===== src/rtl/aes_round_ctrl.sv =====
// aes_round_ctrl: sequencer for an iterative AES-128 encryption engine.
// Accepts a plaintext block and cipher key and performs the initial
// AddRoundKey itself. It then steps an external combinational
// round/key-expansion unit once per cycle for NR rounds and generates Rcon
// locally. The ciphertext is presented on a valid/ready output handshake.
// Optional feature: define AES_CTRL_ABORT_EN to add an 'abort' input. Abort
// drops the block in flight. Priority order is rst_n > abort > handshakes.
module aes_round_ctrl #(
    parameter int unsigned NR = 10,
    parameter int unsigned DW = 128
) (
    input  logic          clk,
    input  logic          rst_n,
`ifdef AES_CTRL_ABORT_EN
    input  logic          abort,
`endif
    input  logic          in_valid,
    output logic          in_ready,
    input  logic [DW-1:0] in_block,
    input  logic [DW-1:0] in_key,
    output logic          out_valid,
    input  logic          out_ready,
    output logic [DW-1:0] out_block,
    output logic          busy,
    output logic [3:0]    round_cnt,
    output logic [DW-1:0] rnd_state,
    output logic [DW-1:0] rnd_key,
    output logic [31:0]   rnd_rcon,
    output logic          rnd_last,
    input  logic [DW-1:0] rnd_next_state,
    input  logic [DW-1:0] rnd_next_key
);

    typedef enum logic [1:0] {
        StIdle,
        StRun,
        StDone
    } fsm_e;

    localparam logic [3:0] LastRound = 4'(NR);

    fsm_e          fsm_q;
    logic [DW-1:0] state_q;
    logic [DW-1:0] key_q;
    logic [3:0]    round_q;
    logic [7:0]    rcon_q;
    logic          idle_q;
    logic          busy_q;
    logic          out_valid_q;
    logic          abort_w;

`ifdef AES_CTRL_ABORT_EN
    assign abort_w = abort;
`else
    assign abort_w = 1'b0;
`endif

    // GF(2^8) multiply by x: produces the next Rcon byte.
    function automatic logic [7:0] xtime(input logic [7:0] b);
        return {b[6:0], 1'b0} ^ (b[7] ? 8'h1b : 8'h00);
    endfunction

    // Controller FSM with datapath registers and registered handshake outputs.
    always_ff @(posedge clk) begin
        if (!rst_n) begin
            fsm_q       <= StIdle;
            state_q     <= '0;
            key_q       <= '0;
            round_q     <= 4'd0;
            rcon_q      <= 8'h01;
            idle_q      <= 1'b1;
            busy_q      <= 1'b0;
            out_valid_q <= 1'b0;
        end else if (abort_w && (fsm_q != StIdle)) begin
            // Aborted block is dropped; it never reaches out_valid.
            fsm_q       <= StIdle;
            round_q     <= 4'd0;
            rcon_q      <= 8'h01;
            idle_q      <= 1'b1;
            busy_q      <= 1'b0;
            out_valid_q <= 1'b0;
        end else begin
            case (fsm_q)
                StIdle: begin
                    if (in_valid) begin
                        // Initial AddRoundKey happens on the accept edge.
                        state_q <= in_block ^ in_key;
                        key_q   <= in_key;
                        round_q <= 4'd1;
                        rcon_q  <= 8'h01;
                        fsm_q   <= StRun;
                        idle_q  <= 1'b0;
                        busy_q  <= 1'b1;
                    end
                end
                StRun: begin
                    state_q <= rnd_next_state;
                    key_q   <= rnd_next_key;
                    rcon_q  <= xtime(rcon_q);
                    if (round_q == LastRound) begin
                        fsm_q       <= StDone;
                        round_q     <= 4'd0;
                        out_valid_q <= 1'b1;
                    end else begin
                        round_q <= round_q + 4'd1;
                    end
                end
                StDone: begin
                    // state_q holds the ciphertext until it is taken.
                    if (out_ready) begin
                        fsm_q       <= StIdle;
                        rcon_q      <= 8'h01;
                        idle_q      <= 1'b1;
                        busy_q      <= 1'b0;
                        out_valid_q <= 1'b0;
                    end
                end
                default: begin
                    fsm_q       <= StIdle;
                    round_q     <= 4'd0;
                    rcon_q      <= 8'h01;
                    idle_q      <= 1'b1;
                    busy_q      <= 1'b0;
                    out_valid_q <= 1'b0;
                end
            endcase
        end
    end

    // Outputs are driven straight from registers. in_ready is also gated by
    // rst_n so that it drops while reset is asserted.
    always_comb begin
        in_ready  = idle_q & rst_n;
        out_valid = out_valid_q;
        out_block = state_q;
        busy      = busy_q;
        round_cnt = round_q;
        rnd_state = state_q;
        rnd_key   = key_q;
        rnd_rcon  = {rcon_q, 24'h0};
        rnd_last  = (round_q == LastRound);
    end

endmodule


===== config.mk =====
export PLATFORM = asap7
export DESIGN_NAME = aes_round_ctrl
export DESIGN_NICKNAME = d
export VERILOG_FILES = /design/src/rtl/aes_round_ctrl.sv
export SDC_FILE = /design/constraint.sdc
export NUM_CORES = 1
export LEC_CHECK = 0
export ABC_AREA = 0
export BUFFER_PORTS_ARGS = -buffer_cell BUFx2_ASAP7_75t_R
export CAP_MARGIN = 20
export CORE_AREA = 1 1 31 31.2
export CORNER = WC
export CTS_CLUSTER_DIAMETER = 50
export DETAILED_ROUTE_END_ITERATION = 10
export DIE_AREA = 0 0 32 32.2
export GPL_ROUTABILITY_DRIVEN = 0
export GPL_TIMING_DRIVEN = 0
export PLACE_DENSITY = 0.6
export SYNTH_ARGS = -nofsm -noshare
export SYNTH_HDL_FRONTEND = slang
export SYNTH_SLANG_ARGS = --single-unit

===== constraint.sdc =====
# times in ps, capacitances in fF
create_clock -name clk -period 1230 [get_ports clk]
set_clock_uncertainty 20 [all_clocks]
set_input_delay 246 -clock clk [delete_from_list [all_inputs] [get_ports clk]]
set_output_delay 246 -clock clk [all_outputs]
set_load 1 [all_outputs]

===== asap7_excerpts/config.mk =====
# Some lines of asap7/config.mk
# The design's config.mk overrides what is set with ?=.
export DONT_USE_CELLS          = *x1p*_ASAP7* *xp*_ASAP7*
export DONT_USE_CELLS          += SDF* ICG*
export PLACE_DENSITY ?= 0.60
export MIN_ROUTING_LAYER       ?= M2
export MIN_CLK_ROUTING_LAYER   ?= M4
export MAX_ROUTING_LAYER       ?= M7

===== asap7_excerpts/tech.lef =====
# Some lines of asap7/lef/asap7_tech_1x_201209.lef
LAYER M2
  TYPE ROUTING ;
  DIRECTION HORIZONTAL ;
  WIDTH 0.018 ;
  PITCH 0.045 0.036 ;
END M2
LAYER M3
  TYPE ROUTING ;
  DIRECTION VERTICAL ;
  PITCH 0.036 ;
  WIDTH 0.018 ;
END M3
LAYER M4
  TYPE ROUTING ;
  DIRECTION HORIZONTAL ;
  PITCH 0.048 ;
  WIDTH 0.024 ;
END M4
LAYER M5
  TYPE ROUTING ;
  DIRECTION VERTICAL ;
  PITCH 0.048 ;
  WIDTH 0.024 ;
END M5
LAYER M6
  TYPE ROUTING ;
  DIRECTION HORIZONTAL ;
  PITCH 0.064 ;
  WIDTH 0.032 ;
END M6
LAYER M7
  TYPE ROUTING ;
  DIRECTION VERTICAL ;
  PITCH 0.064 ;
  WIDTH 0.032 ;
  TYPE ROUTING ;
  DIRECTION VERTICAL ;
END M7
# Some lines of asap7/lef/asap7sc7p5t_28_R_1x_220121a.lef
SITE asap7sc7p5t
  CLASS CORE ;
  SIZE 0.054 BY 0.270 ;
END asap7sc7p5t

===== asap7_excerpts/setRC.tcl =====
# Some lines of asap7/setRC.tcl
# kohm/um and fF/um, for estimates until the routed wires are extracted.
set_layer_rc -layer M2 -resistance 4.62311E-02 -capacitance 1.84542E-01
set_layer_rc -layer M3 -resistance 3.63251E-02 -capacitance 1.53955E-01
set_layer_rc -layer M4 -resistance 2.03083E-02 -capacitance 1.89434E-01
set_layer_rc -layer M5 -resistance 1.93005E-02 -capacitance 1.71593E-01
set_layer_rc -layer M6 -resistance 1.18619E-02 -capacitance 1.76146E-01
set_layer_rc -layer M7 -resistance 1.25311E-02 -capacitance 1.47030E-01
set_wire_rc -signal -resistance 3.23151E-02 -capacitance 1.73323E-01
set_wire_rc -clock -resistance 5.13971E-02 -capacitance 1.44549E-01

===== asap7_excerpts/cells.lib =====
/* Parts of the Liberty data used for synthesis and timing (excerpt, values as in the source). It
   holds, for a selection of cell families, the type with the most total area after synthesis. It
   also covers part of the worst setup path after synthesis. Some of that path's arcs have their
   delay table, with only the index points near the path's slews and loads. Further tables are
   examples, with their first few index points only. All files have the units and conditions of the
   first. Everything else is left out. */
/* asap7/lib/NLDM/asap7sc7p5t_INVBUF_RVT_SS_nldm_220122.lib.gz */
library (asap7sc7p5t_INVBUF_RVT_SS_nldm_211120) {
  delay_model : table_lookup;
  capacitive_load_unit (1,ff);
  leakage_power_unit : "1pW";
  time_unit : "1ps";
  voltage_unit : "1V";
  nom_temperature : 100;
  nom_voltage : 0.63;
  operating_conditions (PVT_0P63V_100C) {
    process : 1;
    temperature : 100;
    voltage : 0.63;
  }
  lu_table_template (delay_template_7x7_x1) {
    variable_1 : input_net_transition;
    variable_2 : total_output_net_capacitance;
  }
  cell (BUFx2_ASAP7_75t_R) {
    area : 0.0729;
    leakage_power () {
      value : 1885.9;
    }
    pin (Y) {
      direction : output;
      function : "A";
      timing () {
        related_pin : "A";
        timing_sense : positive_unate;
        timing_type : combinational;
        cell_rise (delay_template_7x7_x1) {
          index_1 ("20, 40, 80, 160");
          index_2 ("5.76, 11.52");
          values ( \
            "44.8399, 63.53", \
            "51.6744, 70.2806", \
            "62.1418, 80.8792", \
            "76.5867, 95.437" \
          );
        }
      }
    }
    pin (A) {
      direction : input;
      capacitance : 0.5065;
    }
  }
  cell (INVx1_ASAP7_75t_R) {
    area : 0.04374;
    leakage_power () {
      value : 707.158;
    }
    pin (Y) {
      direction : output;
      function : "!A";
      timing () {
        related_pin : "A";
        timing_sense : negative_unate;
        timing_type : combinational;
        cell_rise (delay_template_7x7_x1) {
          index_1 ("5, 10");
          index_2 ("1.44, 2.88, 5.76, 11.52");
          values ( \
            "14.6233, 23.8787, 42.3144, 79.1168", \
            "16.4251, 25.6911, 44.1006, 80.8881" \
          );
        }
      }
    }
    pin (A) {
      direction : input;
      capacitance : 0.578766;
    }
  }
}
/* asap7/lib/NLDM/asap7sc7p5t_OA_RVT_SS_nldm_211120.lib.gz */
library (asap7sc7p5t_OA_RVT_SS_nldm_211120) {
  cell (OA211x2_ASAP7_75t_R) {
    area : 0.11664;
    leakage_power () {
      value : 2244.72;
    }
    pin (Y) {
      direction : output;
      function : "(A1 * B * C) + (A2 * B * C)";
    }
    pin (A1) {
      direction : input;
      capacitance : 0.452518;
    }
    pin (A2) {
      direction : input;
      capacitance : 0.481403;
    }
    pin (B) {
      direction : input;
      capacitance : 0.364942;
    }
    pin (C) {
      direction : input;
      capacitance : 0.375156;
    }
  }
}
/* asap7/lib/NLDM/asap7sc7p5t_SEQ_RVT_SS_nldm_220123.lib */
library (asap7sc7p5t_SEQ_RVT_SS_nldm_220123) {
  power_lut_template (passive_power_template_7x1) {
    variable_1 : input_transition_time;
  }
  cell (DFFHQNx1_ASAP7_75t_R) {
    area : 0.2916;
    leakage_power () {
      value : 3148.24;
    }
    pin (QN) {
      direction : output;
      function : "IQN";
    }
    pin (CLK) {
      direction : input;
      capacitance : 0.446638;
      internal_power () {
        when : "(!D * !QN)";
        fall_power (passive_power_template_7x1) {
          index_1 ("5, 10");
          values ( \
            "0.451302, 0.449199" \
          );
        }
      }
    }
    pin (D) {
      direction : input;
      capacitance : 0.524726;
    }
    ff (IQN,IQNN) {
      clocked_on : "CLK";
      next_state : "!D";
    }
  }
}
/* asap7/lib/NLDM/asap7sc7p5t_SIMPLE_RVT_SS_nldm_211120.lib.gz */
library (asap7sc7p5t_SIMPLE_RVT_SS_nldm_211120) {
  lu_table_template (delay_template_7x7_x1) {
    variable_1 : input_net_transition;
    variable_2 : total_output_net_capacitance;
  }
  cell (NOR2x1_ASAP7_75t_R) {
    area : 0.08748;
    pin (Y) {
      direction : output;
      function : "(!A * !B)";
      timing () {
        related_pin : "B";
        timing_sense : negative_unate;
        timing_type : combinational;
        cell_fall (delay_template_7x7_x1) {
          index_1 ("40, 80");
          index_2 ("0.72, 1.44, 2.88");
          values ( \
            "20.5977, 25.8017, 33.9297", \
            "27.8939, 35.2207, 46.3748" \
          );
        }
      }
    }
    pin (A) {
      direction : input;
      capacitance : 0.940205;
    }
    pin (B) {
      direction : input;
      capacitance : 0.955654;
    }
  }
  cell (XOR2x2_ASAP7_75t_R) {
    area : 0.16038;
    leakage_power () {
      value : 3291.53;
    }
    pin (Y) {
      direction : output;
      function : "(A * !B) + (!A * B)";
    }
    pin (A) {
      direction : input;
      capacitance : 0.847255;
    }
    pin (B) {
      direction : input;
      capacitance : 0.901156;
    }
  }
}

# Cells and area after synthesis, for the excerpt's cell types
# lib_cell count area_um2
set synth_cell_usage {}
lappend synth_cell_usage {DFFHQNx1 273 79.607}
lappend synth_cell_usage {BUFx2 464 33.826}
lappend synth_cell_usage {XOR2x2 128 20.529}
lappend synth_cell_usage {INVx1 361 15.790}
lappend synth_cell_usage {OA211x2 129 15.047}
lappend synth_cell_usage {NOR2x1 2 0.175}
lappend synth_cell_usage {{types not in the excerpt (23)} 713 76.749}
lappend synth_cell_usage {total 2070 241.722}

# Slew, load and delay along the worst setup path after synthesis
# Ideal clock, no wire load.
dict set report synth_path_start {
  path_kind {in2out}
  input_arrival_ps 246.0
}
# lib_cell arc edge_in_out input_slew_ps load_fF arc_delay_ps
set synth_path_arcs {}
lappend synth_path_arcs {INVx1 {A -> Y} {fall -> rise} 0.0 4.56 32.8}
lappend synth_path_arcs {BUFx2 {A -> Y} {rise -> rise} 68.1 6.03 59.9}
lappend synth_path_arcs {NOR2x1 {B -> Y} {rise -> fall} 49.1 1.00 24.5}
dict set report synth_capture {
  arrival_time_ps 363.2
  required_ps 964.0
  path_slack_ps 600.8
}

==> metrics.yaml <==
worst_setup_path:
  crit_arrival_ps: 551
  path_cells: "BUFx2 -> INVx1 -> BUFx2 -> NOR2x1 -> BUFx2"
  crit_start: "rst_n"
  cp-start-kind: "primary input"
  cp-end-kind: "primary output"
  rr_startpoint: "fsm_q[1]"
  required_ps: 964
  path_max_fanout: 10
  setup.worst_path.class: "primary input to primary output"
  r2r-end: "busy"
  critPathMaxStageDelay_ps: 101
  cp_slowest_cell: "INVx1"
  r2r_cells: 6
  crit_path_frequent_cell: "BUFx2"
  rrSetupSlack_ps: 701
power_and_ir_drop:
  cellLeakagePower_uw: 3.98
  swShare: 0.289
  power.density_nw_per_um2: 1920
  irDropWorstVdd_mv: 0.773
  p_comb_frac: 0.322
  p_sw_uw: 180
  seqPwrFrac: 0.388
  internal_power_uw: 440
  pwr-share-clk: 0.290
timing:
  final.period_utilization: 0.664
  rsz0062_at_grt: "false"
  timing.fmax_ghz: 1.22
  tightest_slew_ps: 218
  period_minus_slack_ps: 817
  fin_tns_setup_ps: 0
  hold_viol_final: 0
  slew_violations: 0
  finalSetupViolations: 0
  relSlewSlack: 0.320
floorplan:
  placementRows: 111
  die-height_um: 32.2
  die_w_um: 32
  initial_core_util: 0.269
  pin_count: 940
  die-area_um2: 1030
  core_um2: 898
synthesis:
  synth_area_leaders: "DFFHQNx1 33%, BUFx2 14%, XOR2x2 8.5%"
  ys.warnings.count: 1
  netlist_instances: 2070
  synthXorXnorAreaFrac: 0.0869
  yosys.area_share.adder: 0
  synth_comb_area_leader: "compound AO/OA/AOI/OAI gates"
  ys_ff_latch: 273
  synth.distinct_cells: 29
  post-synth-top-count-cell: "BUFx2"
  synth_ff_type: "DFFHQNx1"
  synthTopCellsByCount: "464 x BUFx2, 361 x INVx1, 273 x DFFHQNx1, 132 x AO21x1"
  synth-compound-area-share: 0.268
  synth_top_area_cell: "DFFHQNx1"
  async_flop_share: 0
  ys_seq_area_frac: 0.329
  yosys.area.top_type_share: 0.329
  syn_area_um2: 242
  avgSynthCellArea_um2: 0.117
  synthSimpleGateAreaFrac: 0.104
clocking:
  numCtsBuffers: 19
  ctsHoldBuffers: 0
  clk_latency_ps: 127
  htree_levels: 1
  cts_setup_buffers: 0
  clock_path_buffers: 3
  cts-root-buf: "BUFx8"
  cts_tree: "done"
  path_clk_slew_ps: 22
  cts.sinks: 273
  cts_resized: 0
detailed_routing:
  drt_iter0_markers: 457
  firstDrtPassIters: 4
  vias: 23200
  postRouteAntennaNets: 0
  wl_m3_mm: 4.49
  vias_per_cell: 6.98
  drc_errors: 0
  routed_wl_mm: 10.6
  wire_per_inst_um: 3.18
  m4_wirelength_mm: 1.56
  m2_length_mm: 3.86
place:
  postPlaceCellArea_um2: 318
  hpwl_mm: 8.75
  io_buffers: 915
cells_and_area:
  n_antenna_cell: 0
  syn2layout_area_growth_pct: 34.7
  drive_gt1_frac: 0.562
  nNetsFinal: 3545
  final_area_um2: 326
grt:
  grt_util_all_layers: 0.117
  m2_usage: 0.255
  grt_pass1_vias: 20600
  top_usage_layer: "M2"
  grt_pass1_wl_mm: 14.3
  grt_max_degree: 21
  grt_overflow: 0
  use_m4: 0.0654
  use_m3: 0.216
worst_hold_path:
  whs_path_depth: 2
  holdCritPathClass: "flop to flop"
  worstHoldStart: "idle_q"
  hold_end: "idle_q"
flow_run:
  drv_cap: 0
status:
  status: "finished, final reports clean"
layout by cell type (no fill, tap or decap), types with 3 or more instances in the layout:
cell type	count
AO22x1	41
DFFHQNx1	273
OR3x1	3
XOR2x2	128
BUFx3	15
TIELOx1	24
BUFx8	3
INVx1	361
OAI22x1	95
XNOR2x2	3
BUFx4f	5
AO21x1	132
NAND2x1	131
AND2x2	14
AO221x1	87
BUFx2	1382
AO32x1	45
OA21x2	3
BUFx16f	16
OA211x2	129
AND3x1	131
through the flow:
| stage | utilization | instances | total power, uW | hold WS [ps] | worst slack, ps |
|---|---|---|---|---|---|
| after floorplan | - | 2093 | 367 | 78.6 | 601 |
| after global placement | 0.354 | 3286 | 450 | 82.6 | 389 |
| after detailed placement | 0.354 | 3286 | 450 | 84.3 | 390 |
| after CTS | 0.363 | 3319 | 628 | 84.7 | 390 |
| after global routing | 0.363 | 3319 | 645 | 90.4 | 381 |
| final | 0.363 | 3319 | 624 | 85.1 | 413 |
per-layer routing:
metal,vias up,share of wire
M7,-,0
M6,2,0.00057
M5,8,0.061
M4,495,0.15
M3,2037,0.42
M2,12100,0.37
M1,8483,-
worst max-delay path by stage:
stage,end,slack (ps),depth (start not counted)
after global placement,in_ready,389,5
final,in_ready,413,5
after global routing,in_ready,381,5
after floorplan,in_ready,601,3
after detailed placement,in_ready,390,5
after CTS,in_ready,390,5
registers in the layout (all words and copies together) (netlist names):
register,flops
out_block,128
rnd_key,128
rcon_q,8
round_cnt,4
fsm_q,2
busy,1
idle_q,1
out_valid,1
critical path, delay by kind of cell:
family / cells / cell delay, ps
buffers and inverters: 4 / 270
AND/OR/NAND/NOR: 1 / 30
logic make-up after synthesis:
logic type	Yosys count
simple gates	287
flops	273
compound gates	537
buf+inv	841
xor+xnor	131
other cells	1
area by class of cell:
type / count / area (um^2)
fillers: 4578 / 573
multi-input cells: 955 / 111
flip-flops and latches: 273 / 79.6
repair buffers: 915 / 66.7
plain buffers: 479 / 35.1
inverters: 362 / 15.9
well taps: 278 / 8.11
clock buffers: 30 / 7.54
tie cells: 24 / 1.05
clock inverters: 3 / 0.539
power by group through the flow:
stage | Sequential (uW) | Combinational (uW) | Clock (uW)
after detailed placement | 248 | 202 | 0
after global routing | 243 | 211 | 191
after global placement | 248 | 202 | 0
final | 242 | 201 | 181
after floorplan | 247 | 120 | 0
after CTS | 242 | 203 | 183
Note: power is estimated with default switching activity, not from simulation.
